--- config.mk ---
export PLATFORM = ihp-sg13g2
export DESIGN_NAME = id_ex_operand_stage
export DESIGN_NICKNAME = d
export VERILOG_FILES = /design/src/rtl/id_ex_operand_stage.sv
export SDC_FILE = /design/constraint.sdc
export NUM_CORES = 1
export LEC_CHECK = 0
export BUFFER_PORTS_ARGS = -buffer_cell sg13g2_buf_2
export CORE_MARGIN = 24
export CORE_UTILIZATION = 55
export CTS_CLUSTER_SIZE = 5
export DETAILED_ROUTE_END_ITERATION = 6
export PLACE_DENSITY = 0.88
export SYNTH_ARGS = -nofsm -noshare
export SYNTH_HDL_FRONTEND = slang
export SYNTH_SLANG_ARGS = --single-unit
export TNS_END_PERCENT = 5
--- constraint.sdc ---
create_clock -name CLK -period 3.15 [get_ports CLK]
set_input_delay 0.1575 -clock CLK [delete_from_list [all_inputs] [get_ports CLK]]
set_output_delay 0.1575 -clock CLK [all_outputs]
set_load 0.01 [all_outputs]
--- src/rtl/id_ex_operand_stage.sv ---
// ID/EX pipeline register: captures RF operands with same-cycle writeback bypass,
// inserts one bubble per load-use hazard, and honours EX hold and branch flush.
module id_ex_operand_stage #(
    parameter int XLEN  = 32,
    parameter int AW    = 5,
    parameter int CNT_W = 16
) (
    input  logic             CLK,
    input  logic             RESET,
    input  logic             ID_VALID,
    input  logic [AW-1:0]    ID_RS1,
    input  logic [AW-1:0]    ID_RS2,
    input  logic [AW-1:0]    ID_RD,
    input  logic             ID_REG_WRITE,
    input  logic             ID_MEM_READ,
    input  logic [XLEN-1:0]  ID_IMM,
    input  logic [XLEN-1:0]  ID_PC,
    input  logic [XLEN-1:0]  RF_DATA1,
    input  logic [XLEN-1:0]  RF_DATA2,
    input  logic             WB_WRITE_ENABLE,
    input  logic [AW-1:0]    WB_ADDRESS,
    input  logic [XLEN-1:0]  WB_DATA,
    input  logic             EX_HOLD,
    input  logic             FLUSH,
    output logic             STALL_IF_ID,
    output logic             EX_VALID,
    output logic [AW-1:0]    EX_RS1,
    output logic [AW-1:0]    EX_RS2,
    output logic [AW-1:0]    EX_RD,
    output logic             EX_REG_WRITE,
    output logic             EX_MEM_READ,
    output logic [XLEN-1:0]  EX_OP1,
    output logic [XLEN-1:0]  EX_OP2,
    output logic [XLEN-1:0]  EX_IMM,
    output logic [XLEN-1:0]  EX_PC,
    output logic [CNT_W-1:0] BUBBLE_COUNT
);

    typedef enum logic {
        RUN    = 1'b0,
        BUBBLE = 1'b1
    } state_t;

    state_t          state_q;
    state_t          state_d;
    logic [XLEN-1:0] byp1;
    logic [XLEN-1:0] byp2;
    logic            luh;
    logic            insert_bubble;

    function automatic logic [XLEN-1:0] bypass(
        input logic [AW-1:0]   rs,
        input logic [XLEN-1:0] rf,
        input logic            we,
        input logic [AW-1:0]   wa,
        input logic [XLEN-1:0] wd
    );
        if (rs == '0)
            return '0;
        else if (we && (wa == rs))
            return wd;
        else
            return rf;
    endfunction

    // x0 is never refreshed, even if writeback names it.
    function automatic logic refresh_hit(
        input logic          we,
        input logic [AW-1:0] wa,
        input logic [AW-1:0] rs
    );
        return we && (wa != '0) && (wa == rs);
    endfunction

    function automatic logic [CNT_W-1:0] sat_inc(input logic [CNT_W-1:0] v);
        return (&v) ? v : v + 1'b1;
    endfunction

    assign byp1 = bypass(ID_RS1, RF_DATA1, WB_WRITE_ENABLE, WB_ADDRESS, WB_DATA);
    assign byp2 = bypass(ID_RS2, RF_DATA2, WB_WRITE_ENABLE, WB_ADDRESS, WB_DATA);

    assign luh = ID_VALID && EX_VALID && EX_MEM_READ && (EX_RD != '0) &&
                 ((EX_RD == ID_RS1) || (EX_RD == ID_RS2));

    assign insert_bubble = luh && (state_q == RUN);

    assign STALL_IF_ID = !RESET && (EX_HOLD || (insert_bubble && !FLUSH));

    always_comb begin
        state_d = state_q;
        if (FLUSH)
            state_d = RUN;
        else if (EX_HOLD)
            state_d = state_q;
        else if (insert_bubble)
            state_d = BUBBLE;
        else
            state_d = RUN;
    end

    always_ff @(posedge CLK) begin
        if (RESET)
            state_q <= RUN;
        else
            state_q <= state_d;
    end

    // ID -> EX register boundary
    always_ff @(posedge CLK) begin
        if (RESET) begin
            EX_VALID     <= 1'b0;
            EX_RS1       <= '0;
            EX_RS2       <= '0;
            EX_RD        <= '0;
            EX_REG_WRITE <= 1'b0;
            EX_MEM_READ  <= 1'b0;
            EX_OP1       <= '0;
            EX_OP2       <= '0;
            EX_IMM       <= '0;
            EX_PC        <= '0;
            BUBBLE_COUNT <= '0;
        end else if (FLUSH) begin
            EX_VALID     <= 1'b0;
            EX_RS1       <= '0;
            EX_RS2       <= '0;
            EX_RD        <= '0;
            EX_REG_WRITE <= 1'b0;
            EX_MEM_READ  <= 1'b0;
        end else if (EX_HOLD) begin
            if (refresh_hit(WB_WRITE_ENABLE, WB_ADDRESS, EX_RS1))
                EX_OP1 <= WB_DATA;
            if (refresh_hit(WB_WRITE_ENABLE, WB_ADDRESS, EX_RS2))
                EX_OP2 <= WB_DATA;
        end else if (insert_bubble) begin
            // Clearing the addresses keeps EX forwarding from matching the bubble.
            EX_VALID     <= 1'b0;
            EX_RS1       <= '0;
            EX_RS2       <= '0;
            EX_RD        <= '0;
            EX_REG_WRITE <= 1'b0;
            EX_MEM_READ  <= 1'b0;
            BUBBLE_COUNT <= sat_inc(BUBBLE_COUNT);
        end else begin
            EX_VALID     <= ID_VALID;
            EX_RS1       <= ID_RS1;
            EX_RS2       <= ID_RS2;
            EX_RD        <= ID_RD;
            EX_REG_WRITE <= ID_VALID && ID_REG_WRITE;
            EX_MEM_READ  <= ID_VALID && ID_MEM_READ;
            EX_OP1       <= byp1;
            EX_OP2       <= byp2;
            EX_IMM       <= ID_IMM;
            EX_PC        <= ID_PC;
        end
    end

endmodule
# Word level (Yosys, flattened, before mapping)
# Cells that the tools add are included.
totals:
  regBits: 163
  in_bits: 188
  out_inout_bits: 163
classes:
  n_addsub: 1
  eq_ne: 9
  mux: 17
  bitwise_logic: 5
  reduce_logical: 28
ops:
  columns: ["cell", "n"]
  rows:
  - ["$mux 32", 10]
  - ["$eq 5x5->1", 6]
  - ["$add 16x1->16 const B", 1]
  - ["$reduce_and 16->1", 1]
  - ["$mux 5", 3]
  - ["$logic_and 1x1->1", 14]
  - ["$logic_not 5->1", 2]
  - ["$reduce_bool 5->1", 2]
  - ["$reduce_and 3->1", 3]
  - ["$not 1->1", 5]
  - ["$mux 1", 4]
  - ["$ne 2x1->1 const B", 2]
  - ["$reduce_and 4->1", 1]
  - ["$logic_not 1->1", 2]
  - ["$logic_or 1x1->1", 2]
  - ["$ne 2x2->1 const B", 1]
  - ["$reduce_or 2->1", 1]

# Depth between registers and ports, before layout
# Gate-level depths: netlist (run 1).
depth:
  word_depth: 8
  depth_mapped: 11
  ltp_nobuf: 6

# Worst setup path after synthesis (run 1)
# No wires, ideal clock.
synth_timing:
  kind: "reg-to-reg"
  start: "register EX_RD[0]"
  end: "register BUBBLE_COUNT[8]"
  setup_ns: 0.122
  t_arrival_ns: 1.189
  path_slack_ns: 1.839
  path_stages_with_launch: 9
  n_path_buf: 2
  path_cell_list: "dfrbpq_1 > xor2_1 > nor3_2 > a22oi_1 > buf_4 > or4_1 > buf_4 > nor3_1 > mux2_1"
synth_via:
  elab_chain_len: 5
  elab_cells_between_ends: 8
  cone_classes: "2 x eq/ne; 6 x reduce/logical"
synth_rtl:
  columns: ["element", "line_no", "text"]
  rows:
  - ["start, declared", "29", "output logic [AW-1:0] EX_RD,"]
  - ["start signal, assigned", "114", "EX_RD <= '0;"]
  - ["start signal, assigned", "126", "EX_RD <= '0;"]
  - ["start signal, assigned", "139", "EX_RD <= '0;"]
  - ["$eq 5x5->1 / $reduce_bool 5->1 (equally long branches)", "83, 82", null]
  - ["$logic_or 1x1->1 / $logic_and 1x1->1 (equally long branches)", "83, 82", null]
  - ["$logic_and 1x1->1 (*)", "82", "assign luh = ID_VALID && EX_VALID && EX_MEM_READ && (EX_RD != '0) &&"]
  - ["$logic_and 1x1->1 (*)", "85", "assign insert_bubble = luh && (state_q == RUN);"]
  - ["$reduce_and 4->1 (no line) (*)", null, null]
  - ["end signal, assigned", "142", "BUBBLE_COUNT <= sat_inc(BUBBLE_COUNT);"]
  - ["end, declared", "36", "output logic [CNT_W-1:0] BUBBLE_COUNT"]
# Every way passes the cells marked *; elsewhere a longest branch is shown, timed or not.
# A chain may end at the register's enable or synchronous reset.

# Final worst setup path (run 1)
layout_timing:
  start: "register EX_RD[0]"
  end: "register EX_PC[9]"
layout_via:
  elab_chain_len: 6
  elab_cells_between_ends: 9
  cone_classes: "2 x eq/ne; 1 x bitwise; 6 x reduce/logical"
layout_rtl:
  columns: ["element", "line_no", "text"]
  rows:
  - ["$eq 5x5->1 / $reduce_bool 5->1 (equally long branches)", "83, 82", null]
  - ["$logic_or 1x1->1 / $logic_and 1x1->1 (equally long branches)", "83, 82", null]
  - ["$logic_and 1x1->1 (*)", "82", null]
  - ["$logic_and 1x1->1 (*)", "85", null]
  - ["$not 1->1 (no line) (*)", null, null]
  - ["$reduce_and 3->1 (no line) (*)", null, null]
  - ["end signal, assigned", "120", "EX_PC <= '0;"]
  - ["end signal, assigned", "153", "EX_PC <= ID_PC;"]
  - ["end, declared", "35", "output logic [XLEN-1:0] EX_PC,"]
# Marked as above.

==> reports/results.tsv, run 1 <==
metric	value	unit
run status	finished with violations	
violated checks	max-fanout violations	
instance count after placement with tap cells included	1412	
Hold WC Path Type	input pin to flip-flop	
Static Leakage	558	nW
Total Die Area	47000	um2
Synth Area per Inst	17.7	um2
most used flip-flop cell after synthesis	sg13g2_dfrbpq_1	
Least-Margin Pin Slew	0.505	ns
total DRC errors in the routed layout	0	
Hold Fails Final Rpt	0	
switching portion of total power	18.8	%
effective utilization at floorplan	56.0	%
routed vias	9531	
layout overhead on the synthesized area	41.3	%
placement row count	44	
H-tree lvl count	5	
CTS root buffer	sg13g2_buf_8	
final count of pins violating max slew	0	
Total Negative Setup Slacks	0	ns
cell breakdown of the critical path	xor2_1 -> nor3_2 -> a22oi_1 -> o21ai_1 -> buf_1 -> buf_1 -> buf_1 -> nand2_1 -> a21oi_1	
time the final worst path needs with I/O delays and setup	2.23	ns
final-layout worst hold slack	0.0416	ns
post-route cell area	22200	um2
most instantiated library cell after synthesis	sg13g2_dfrbpq_1	
proportion of netlist area held by the largest area contributor	50.9	%
Sequential Power Share	51.3	%
ANT nets after route	0	
number of maximum-capacitance constraint violations	0	
clock sinks	163	
CP max FO	8	
vias in the first global route	9238	
overall fraction of global-route tracks in use	13.6	%
CTS buffer count	49	
non-filler cells in the finished layout	1530	
synthesized area	15700	um2
Resize count post-CTS	0	
Pwr per Cell Area	261	nW/um2
TritonRoute pass-1 iters	5	
library cell with the largest summed area after synthesis	sg13g2_dfrbpq_1	
Crit path arrival time	2.46	ns
Chip Width	217	um
max-fanout violation count	1	
final routed wire length divided by cell count	32.8	um
final setup violating endpoints	0	
Inserted Diodes	0	
antenna violations before repair	0	
Worst Path Required	3.38	ns
CP Class	flip-flop to flip-flop	
dominant cells by area after synthesis	sg13g2_dfrbpq_1, sg13g2_a21oi_1, sg13g2_nand3_1	
final worst path period share	70.8	%
Placeable Area	28000	um2
Psw	0.00109	W
fraction of layout cells with a size suffix above 1	29.1	%
cell types with the highest counts after synthesis	sg13g2_dfrbpq_1, sg13g2_a21oi_1, sg13g2_nand2_1, sg13g2_nand3_1, sg13g2_nor2_1	
startpoint class of the critical path	flip-flop	
number of buffers between clock root and the deepest sink	3	
number of primary I/O pins	351	
Via-to-Cell Ratio	6.23	
total congestion overflow after global routing	0	
cells after synthesis	885	
routability cong.	0.615	
clock group share of total power	38.7	%
setup repair after global routing missed its margin	false	
pin count of the biggest net entering global routing	17	
maximum achievable frequency	449	MHz
count of fill cells added during filler insertion	1049	
peak ir drop on the vdd network	0.00955	V
Yosys reg bits	163	
drt total wl	50100	um
HPWL after DPL	35500	um
Critical-path top delay cell	sg13g2_o21ai_1	
Setup crit end kind	flip-flop	
slowest cell delay on critical path	0.40	ns
combinational group share of total power	10.0	%
Die Y-Extent	217	um
register-to-register path setup slack	0.92	ns
fraction of the yosys area taken by sequential cells	50.9	%
placement-stage cell area	19600	um2
clock slew seen by the registers of the worst setup and hold paths	0.03	ns
first-pass GRT wire length	72500	um
Worst Skew	0.0162	ns
Buffers on Ports	350	
Internal Pwr Total	0.00470	W
well tap count	0	
DRC marker count from the first detailed-route iteration	820	
library cells used by synthesis	35	
Max-slew headroom	79.8	%
final design utilization	79.1	%
synth warn	1	
clock latency on the worst-skew pair	0.38	ns
number of nets in the layout	1717	
cell occurring most often along the worst timing path	sg13g2_buf_1	
TritonCTS clock tree	built	
==> what timing repair did <==
item                                    4_1_cts  5_1_grt
hold endpoints to repair                     66        0
hold buffers                                 66        0
setup buffers                                 0        0
endpoints found under the setup margin        0        0
==> cell families (layout without fill, tap and decap cells) <==
| family | count (synthesis) | count (layout) | synth area share (%) |
|---|---|---|---|
| AND/OR/NAND/NOR | 378 | 378 | 23.4 |
| XOR/XNOR | 33 | 33 | 3.06 |
| flip-flops | 163 | 163 | 50.9 |
| AO/OA/AOI/OAI | 201 | 201 | 13.5 |
| multiplexers | 6 | 6 | 0.694 |
| other | 1 | 163 | 0.0463 |
| buffers and inverters | 103 | 586 | 8.40 |
==> flip-flops by register name, indices dropped and copies added (netlist names), 5 cells and up <==
name,count
EX_RD,5
EX_IMM,32
BUBBLE_COUNT,16
EX_PC,32
EX_RS1,5
EX_OP1,32
EX_RS2,5
EX_OP2,32
==> worst max-delay path: cells and delay by family, from the launching register on <==
kind                   cells  cell delay, ns
AND/OR/NAND/NOR            2            0.24
flip-flops                 1            0.22
XOR/XNOR                   1            0.13
AO/OA/AOI/OAI              3            0.77
buffers and inverters      3            0.73
==> layer usage <==
metal	wire length [um]	global-route usage [%]	share of wire, %	vias up
Metal3	20500	19.6	41	549
Metal5	1	0	0.0020	-
Metal2	26100	36.2	52	4555
Metal1	-	-	-	4425
Metal4	3490	0.630	7.0	2
==> placed cells by master, fill, tap and decap left out, types with 18 or more instances in the layout <==
master and n:
sg13g2_buf_2 354, sg13g2_dfrbpq_1 163, sg13g2_tiehi 163, sg13g2_a21oi_1 107
sg13g2_buf_1 107, sg13g2_nand2_1 74, sg13g2_nand3_1 73, sg13g2_dlygate4sd3_1 66
sg13g2_nor2_1 63, sg13g2_a22oi_1 49, sg13g2_nor3_1 40, sg13g2_nor3_2 35
sg13g2_a221oi_1 35, sg13g2_and3_1 33, sg13g2_buf_8 33, sg13g2_nor2b_1 23
sg13g2_xor2_1 18
==> path summary, 6_finish.rpt <==
check | from | end | cells past startpoint
worst max-delay path | EX_RD[0]$_SDFFE_PP0N_ | EX_PC[9]$_SDFFE_PP0P_ | 9
worst min register to register | EX_OP2[2]$_SDFFE_PP0P_ | EX_OP2[2]$_SDFFE_PP0P_ | 2
worst min-delay path | ID_RD[4] | EX_RD[4]$_SDFFE_PP0N_ | 4
worst max register to register | EX_RD[0]$_SDFFE_PP0N_ | EX_PC[9]$_SDFFE_PP0P_ | 9
==> metrics by stage <==
step                setup WS [ns]  total power (W)
floorplan                    1.84          0.00326
global placement             1.27          0.00347
detailed placement           1.18          0.00349
CTS                          1.13          0.00573
global route                0.811          0.00593
finish                      0.921          0.00579
==> power by group through the flow <==
stage / combinational [W] / clock (W) / sequential, W
6_report: 0.000577 / 0.00224 / 0.00297
5_1_grt: 0.000620 / 0.00234 / 0.00298
4_1_cts: 0.000553 / 0.00221 / 0.00297
3_5_place_dp: 0.000497 / 0 / 0.00299
3_3_place_gp: 0.000484 / 0 / 0.00299
2_1_floorplan: 0.000260 / 0 / 0.00300
==> final cells by class <==
cell class	instances	area (um2)	area share, %
flip-flops and latches	163	7990	36.0
multi-input cells	618	6370	28.7
repair buffers	527	5070	22.9
clock buffers	49	1500	6.79
tie cells	163	1180	5.34
inverters	7	38.1	0.172
clock inverters	3	16.3	0.0737
No activity file was read; power rests on OpenSTA's default activity.
==> run 2, diff against run 1 <==
--- a/config.mk
+++ b/config.mk
@@ -7,10 +7,10 @@
 export LEC_CHECK = 0
 export BUFFER_PORTS_ARGS = -buffer_cell sg13g2_buf_2
 export CORE_MARGIN = 24
-export CORE_UTILIZATION = 55
+export CORE_UTILIZATION = 51
 export CTS_CLUSTER_SIZE = 5
 export DETAILED_ROUTE_END_ITERATION = 6
-export PLACE_DENSITY = 0.88
+export PLACE_DENSITY = 0.82
 export SYNTH_ARGS = -nofsm -noshare
 export SYNTH_HDL_FRONTEND = slang
 export SYNTH_SLANG_ARGS = --single-unit
==> constraint.sdc (replaced) <==
create_clock -name CLK -period 2.25 [get_ports CLK]
set_input_delay 0.1125 -clock CLK [delete_from_list [all_inputs] [get_ports CLK]]
set_output_delay 0.1125 -clock CLK [all_outputs]
set_load 0.01 [all_outputs]
==> run 2 against run 1 <==
The flow still finishes with violations (max-fanout violations). Final cell count rose by 4.0%. Non-clock buffer count is 61 higher. First-iteration DRC count fell by 8.9%. Worst setup slack got worse by 0.70 ns. Final area is 4.0% higher. Largest power group unchanged. Global-route usage fell by 0.92 points. Register-to-register slack got worse by 0.70 ns. Via count fell by 1.2%. Fmax increased by 9.9%. Routed wire length down 0.95%. Count of clock-buffer cells in the layout unchanged.
==> reports/results.tsv, run 2 (synthesis results as in run 1) <==
metric	value	unit	change
run status	finished with violations		unchanged
Hold Fails Final Rpt	0		unchanged
total DRC errors in the routed layout	0		unchanged
setup repair after global routing missed its margin	false		unchanged
fraction of layout cells with a size suffix above 1	28.8	%	was 29.1%
routed vias	9418		was 9,531
Placeable Area	29800	um2	was 28,000 um2
number of primary I/O pins	351		unchanged
Max-slew headroom	82.4	%	was 79.8%
pin count of the biggest net entering global routing	17		unchanged
Via-to-Cell Ratio	5.92		was 6.23
maximum achievable frequency	493	MHz	was 449 MHz
time the final worst path needs with I/O delays and setup	2.03	ns	was 2.23 ns
routability cong.	0.607		was 0.615
Hold WC Path Type	input pin to flip-flop		unchanged
total congestion overflow after global routing	0		unchanged
Total Negative Setup Slacks	0	ns	unchanged
CP max FO	8		unchanged
overall fraction of global-route tracks in use	12.7	%	was 13.6%
Setup crit end kind	flip-flop		unchanged
HPWL after DPL	35600	um	was 35,500 um
violated checks	max-fanout violations		unchanged
TritonRoute pass-1 iters	5		unchanged
Total Die Area	49900	um2	was 47,000 um2
Buffers on Ports	350		unchanged
post-layout total power	0.00811	W	was 0.00579 W
number of maximum-capacitance constraint violations	0		unchanged
non-filler cells in the finished layout	1591		was 1,530
final routed wire length divided by cell count	31.2	um	was 32.8 um
well tap count	0		unchanged
max-fanout violation count	1		unchanged
startpoint class of the critical path	flip-flop		unchanged
TritonCTS clock tree	built		unchanged
Die Y-Extent	223	um	was 217 um
Worst Skew	0.00773	ns	was 0.0162 ns
final count of pins violating max slew	0		unchanged
Worst Path Required	2.49	ns	was 3.38 ns
Reg2Reg Depth	8		was 9
Min-Delay Path Depth	3		was 4
first-pass GRT wire length	72300	um	was 72,500 um
layout overhead on the synthesized area	47.0	%	was 41.3%
final setup violating endpoints	0		unchanged
clock sinks	163		unchanged
Least-Margin Pin Slew	0.440	ns	was 0.505 ns
final-layout worst hold slack	0.0237	ns	was 0.0416 ns
hold worst-path end	EX_OP1[11]$_SDFFE_PP0P_		was EX_RD[4]$_SDFFE_PP0N_
instance count after placement with tap cells included	1430		was 1,412
count of fill cells added during filler insertion	1176		was 1,049
CP Class	flip-flop to flip-flop		unchanged
vias in the first global route	9524		was 9,238
Worst R2R End	EX_REG_WRITE$_SDFFE_PP0N_		was EX_PC[9]$_SDFFE_PP0P_
DRC marker count from the first detailed-route iteration	747		was 820
number of nets in the layout	1778		was 1,717
ANT nets after route	0		unchanged
number of buffers between clock root and the deepest sink	3		unchanged
drt total wl	49700	um	was 50,100 um
Pwr per Cell Area	352	nW/um2	was 261 nW/um2
Resize count post-CTS	0		unchanged
most common cell after layout, fill and taps aside	sg13g2_buf_2		unchanged
final worst path period share	90.1	%	was 70.8%
Chip Width	223	um	was 217 um
placement row count	45		was 44
clock slew seen by the registers of the worst setup and hold paths	0.03	ns	about the same
Inserted Diodes	0		unchanged
register-to-register path setup slack	0.22	ns	was 0.92 ns
CTS buffer count	49		unchanged
H-tree lvl count	5		unchanged
clock latency on the worst-skew pair	0.37	ns	was 0.38 ns
effective utilization at floorplan	52.6	%	was 56.0%
worst reg2reg startpoint	EX_RD[2]$_SDFFE_PP0N_		was EX_RD[0]$_SDFFE_PP0N_
antenna violations before repair	0		unchanged
startpoint of the lowest-slack hold path	WB_DATA[11]		was ID_RD[4]
CTS root buffer	sg13g2_buf_8		unchanged
commonest non-fill, non-tap cells in the layout	sg13g2_buf_2, sg13g2_dfrbpq_1, sg13g2_tiehi, sg13g2_buf_1, sg13g2_a21oi_1		was sg13g2_buf_2, sg13g2_dfrbpq_1, sg13g2_tiehi, sg13g2_a21oi_1, sg13g2_buf_1
final design utilization	77.3	%	was 79.1%
Static Leakage	623	nW	was 558 nW
Crit path arrival time	2.27	ns	was 2.46 ns
peak ir drop on the vdd network	0.00903	V	was 0.00955 V
## run 2: what timing repair did
item,in CTS,in global routing
setup endpoints to repair,0,3
hold buffers,105,1
hold endpoints to repair,91,1
setup buffers,0,3
## run 2: layer usage
metal   routed length, um  vias to the layer above  global-route usage, %
Metal4               3530                        7                   2.02
Metal2              25200                     4420                   31.3
Metal5                 44                        -                      0
Metal3              20900                      437                   18.9
Metal1                  -                     4554                      -
## run 2: worst max-delay path by stage
| stage | start | end | slack (ns) |
|---|---|---|---|
| CTS | EX_RD[4]$_SDFFE_PP0N_ | EX_IMM[22]$_SDFFE_PP0P_ | 0.22 |
| finish | EX_RD[2]$_SDFFE_PP0N_ | EX_REG_WRITE$_SDFFE_PP0N_ | 0.22 |
| global route | EX_RD[4]$_SDFFE_PP0N_ | EX_IMM[28]$_SDFFE_PP0P_ | 0.1 |
| floorplan | EX_RD[0]$_SDFFE_PP0N_ | BUBBLE_COUNT[8]$_SDFFE_PP0P_ | 0.94 |
| detailed placement | EX_RD[4]$_SDFFE_PP0N_ | EX_PC[19]$_SDFFE_PP0P_ | 0.47 |
| global placement | EX_RD[0]$_SDFFE_PP0N_ | EX_PC[18]$_SDFFE_PP0P_ | 0.55 |
## run 2: cell type report
class	count	area, um2	area share (%)
multi-input cells	618	6370	27.6
clock buffers	49	1500	6.53
flip-flops and latches	163	7990	34.6
tie cells	163	1180	5.13
clock inverters	3	16.3	0.0708
repair buffers	588	5950	25.8
inverters	7	38.1	0.165
## run 2: stage by stage
stage	setup WS (ns)	instance area [um2]
detailed placement	0.465	19800
floorplan	0.939	16900
global placement	0.548	19800
CTS	0.219	23000
finish	0.222	23100
global route	0.0995	23100
## run 2: worst max-delay path, cell delays in order, from the launching register on
cell and delay (ns):
sg13g2_dfrbpq_1 0.24, sg13g2_xor2_1 0.16, sg13g2_nor3_2 0.06, sg13g2_a22oi_1 0.32, sg13g2_or2_1 0.34, sg13g2_buf_2 0.20
sg13g2_nand3_1 0.10, sg13g2_a21oi_1 0.10, sg13g2_dlygate4sd3_1 0.39
## run 2: power by group
| part | total, W | internal (W) | switching, W |
|---|---|---|---|
| sequential | 0.00416 | 0.00410 | 0.0000565 |
| combinational | 0.000863 | 0.000413 | 0.000450 |
| clock | 0.00309 | 0.00211 | 0.000975 |
| total | 0.00811 | 0.00663 | 0.00148 |
==> run 3, diff against run 2 <==
--- a/config.mk
+++ b/config.mk
@@ -11,6 +11,7 @@
 export CTS_CLUSTER_SIZE = 5
 export DETAILED_ROUTE_END_ITERATION = 6
 export PLACE_DENSITY = 0.82
+export REMOVE_ABC_BUFFERS = 1
 export SYNTH_ARGS = -nofsm -noshare
 export SYNTH_HDL_FRONTEND = slang
 export SYNTH_SLANG_ARGS = --single-unit
==> run 3 against run 2 <==
Routed wire length increased by 3.7%. Highest routed layer unchanged. First-iteration DRC count is 14% higher. Largest power group unchanged. Sequential power hardly changed. Total power up 0.42%. Via count rose by 2.3%. Worst hold slack worse by 0.0013 ns. Count of clock-buffer cells in the layout unchanged. Die area did not move. Non-clock buffer count increased by 8. The run still ends with max-fanout violations unresolved. Register-to-register slack about the same. Worst setup slack better by 0.015 ns. Combinational power rose by 4.1%.
==> reports/results.tsv, run 3 (synthesis results as in run 1) <==
metric	value	unit	change
clock slew seen by the registers of the worst setup and hold paths	0.02	ns	was 0.03 ns
vias in the first global route	9545		was 9,524
CTS root buffer	sg13g2_buf_8		unchanged
Worst R2R End	EX_OP1[20]$_SDFFE_PP0P_		was EX_REG_WRITE$_SDFFE_PP0N_
ANT nets after route	0		unchanged
antenna violations before repair	0		unchanged
fraction of layout cells with a size suffix above 1	28.0	%	was 28.8%
Psw	0.00150	W	was 0.00148 W
first-pass GRT wire length	75300	um	was 72,300 um
Hold Fails Final Rpt	0		unchanged
Static Leakage	621	nW	was 623 nW
final-layout worst hold slack	0.0224	ns	was 0.0237 ns
Worst Skew	0.0105	ns	was 0.00773 ns
peak ir drop on the vdd network	0.00848	V	was 0.00903 V
count of fill cells added during filler insertion	1137		was 1,176
HPWL after DPL	35800	um	was 35,600 um
register-to-register path setup slack	0.24	ns	was 0.22 ns
run status	finished with violations		unchanged
Sequential Power Share	51.1	%	was 51.3%
final setup violating endpoints	0		unchanged
Resize count post-CTS	0		unchanged
final count of pins violating max slew	0		unchanged
startpoint of the lowest-slack hold path	RF_DATA1[29]		was WB_DATA[11]
Total Die Area	49900	um2	unchanged
number of buffers between clock root and the deepest sink	3		unchanged
Worst Path Required	2.14	ns	was 2.49 ns
multi-input combinational cell area	6370	um2	unchanged
CP Class	flip-flop to output pin		was flip-flop to flip-flop
Chip Width	223	um	unchanged
setup repair after global routing missed its margin	false		unchanged
Internal Pwr Total	0.00665	W	was 0.00663 W
commonest non-fill, non-tap cells in the layout	sg13g2_buf_2, sg13g2_dfrbpq_1, sg13g2_tiehi, sg13g2_buf_1, sg13g2_dlygate4sd3_1		was sg13g2_buf_2, sg13g2_dfrbpq_1, sg13g2_tiehi, sg13g2_buf_1, sg13g2_a21oi_1
Setup crit end kind	output pin		was flip-flop
total congestion overflow after global routing	0		unchanged
Least-Margin Pin Slew	0.478	ns	was 0.440 ns
hold worst-path end	EX_OP1[29]$_SDFFE_PP0P_		was EX_OP1[11]$_SDFFE_PP0P_
effective utilization at floorplan	52.6	%	unchanged
number of maximum-capacitance constraint violations	0		unchanged
Die Y-Extent	223	um	unchanged
final worst path period share	89.5	%	was 90.1%
clock group share of total power	37.9	%	was 38.1%
placement row count	45		unchanged
slowest cell delay on critical path	0.22	ns	was 0.39 ns
register cell area after layout	7990	um2	unchanged
worst reg2reg startpoint	EX_RD[0]$_SDFFE_PP0N_		was EX_RD[2]$_SDFFE_PP0N_
cell occurring most often along the worst timing path	sg13g2_buf_1		
Reg2Reg Depth	8		unchanged
Critical-path top delay cell	sg13g2_nand2_1		was sg13g2_dlygate4sd3_1
DRC marker count from the first detailed-route iteration	853		was 747
routability cong.	0.623		was 0.607
startpoint class of the critical path	flip-flop		unchanged
overall fraction of global-route tracks in use	13.3	%	was 12.7%
Max-slew headroom	80.9	%	was 82.4%
layout overhead on the synthesized area	47.7	%	was 47.0%
Min-Delay Path Depth	3		unchanged
violated checks	max-fanout violations		unchanged
switching portion of total power	18.4	%	was 18.3%
TritonCTS clock tree	built		unchanged
Crit path arrival time	1.90	ns	was 2.27 ns
most common cell after layout, fill and taps aside	sg13g2_buf_2		unchanged
Top delay family on crit path	simple AND/OR/NAND/NOR gates		was buffers and inverters
clock latency on the worst-skew pair	0.37	ns	about the same
combinational group share of total power	11.0	%	was 10.6%
final design utilization	77.7	%	was 77.3%
max-fanout violation count	1		unchanged
Buffers on Ports	350		unchanged
routed vias	9632		was 9,418
number of nets in the layout	1786		was 1,778
drt total wl	51500	um	was 49,700 um
maximum achievable frequency	497	MHz	was 493 MHz
crit path buf inv count	4		was 2
Pwr per Cell Area	352	nW/um2	about the same
TritonRoute pass-1 iters	5		unchanged
clock sinks	163		unchanged
pin count of the biggest net entering global routing	17		unchanged
total DRC errors in the routed layout	0		unchanged
final routed wire length divided by cell count	32.2	um	was 31.2 um
Hold WC Path Type	input pin to flip-flop		unchanged
number of primary I/O pins	351		unchanged
well tap count	0		unchanged
Via-to-Cell Ratio	6.02		was 5.92
Inserted Diodes	0		unchanged
CTS buffer count	49		unchanged
time the final worst path needs with I/O delays and setup	2.01	ns	was 2.03 ns
CP max FO	8		unchanged
H-tree lvl count	5		unchanged
cell breakdown of the critical path	inv_1 -> and4_1 -> nand2_1 -> or2_1 -> buf_1 -> buf_1 -> o21ai_1 -> nor2b_1 -> buf_2		was xor2_1 -> nor3_2 -> a22oi_1 -> or2_1 -> buf_2 -> nand3_1 -> a21oi_1 -> dlygate4sd3_1
Placeable Area	29800	um2	unchanged
-- run 3: cell count changes in the layout (fill, tap and decap cells not counted) --
cell                  previous run  this run
sg13g2_buf_1                   115       120
sg13g2_buf_2                   363       356
sg13g2_buf_4                     0         1
sg13g2_buf_8                    37        33
sg13g2_dlygate4sd3_1           106       119
-- run 3: worst reg2reg max path: stages (launching register included) --
cell and delay, ns:
sg13g2_dfrbpq_1 0.22, sg13g2_xor2_1 0.14, sg13g2_nor3_2 0.13, sg13g2_a221oi_1 0.17, sg13g2_nor3_2 0.38, sg13g2_buf_1 0.25
sg13g2_a221oi_1 0.08, sg13g2_dlygate4sd3_1 0.44, sg13g2_nor3_2 0.07
-- run 3: metal layers --
layer	global-route usage, %	part of all wire [%]	vias up	wire [um]
Metal5	0	0.035	-	18
Metal3	19.5	42	537	21600
Metal1	-	-	4572	-
Metal4	1.82	8.4	9	4340
Metal2	33.6	50	4514	25600
-- run 3: worst max-delay path by stage --
stage / start / to / slack, ns / cells after the start
finish: state_q$_SDFFE_PP0N_ / STALL_IF_ID / 0.24 / 9
CTS: EX_RD[4]$_SDFFE_PP0N_ / STALL_IF_ID / 0.12 / 9
floorplan: EX_HOLD / EX_IMM[0]$_SDFFE_PP0P_ / -0.96 / 4
detailed placement: EX_RD[4]$_SDFFE_PP0N_ / EX_OP2[23]$_SDFFE_PP0P_ / 0.44 / 9
global placement: EX_RD[3]$_SDFFE_PP0N_ / EX_OP2[12]$_SDFFE_PP0P_ / 0.56 / 9
global route: state_q$_SDFFE_PP0N_ / STALL_IF_ID / 0.07 / 9
-- run 3: power by group through the flow --
stage,Sequential [W],Clock (W),Combinational (W)
floorplan,0.00421,0,0.000277
global placement,0.00418,0,0.000692
detailed placement,0.00419,0,0.000705
CTS,0.00416,0.00308,0.000849
global route,0.00417,0.00324,0.000960
finish,0.00416,0.00308,0.000898
-- run 3: cell type report --
cell class / count / area share (%)
Clock buffer: 49 / 6.50
Clock inverter: 3 / 0.0705
Inverter: 7 / 0.165
Multi-Input combinational cell: 618 / 27.5
Sequential cell: 163 / 34.5
Tie cell: 163 / 5.11
Timing Repair Buffer: 596 / 26.2
-- run 3: repair_timing --
action	4_1_cts	5_1_grt
setup endpoints to repair	0	1
hold endpoints to repair	99	0
setup buffers	0	2
hold buffers	119	0
-- run 3: metrics by stage --
stage / worst slack [ns] / TNS [ns] / cell area (um2) / std cells / total power [W]
2_1_floorplan: -0.963 / -61.65 / 15600 / 951 / 0.00448
3_3_place_gp: 0.559 / 0 / 19700 / 1426 / 0.00487
3_5_place_dp: 0.438 / 0 / 19700 / 1426 / 0.00489
4_1_cts: 0.124 / 0 / 23100 / 1597 / 0.00809
5_1_grt: 0.0746 / 0 / 23200 / 1599 / 0.00836
6_report: 0.237 / 0 / 23200 / 1599 / 0.00814
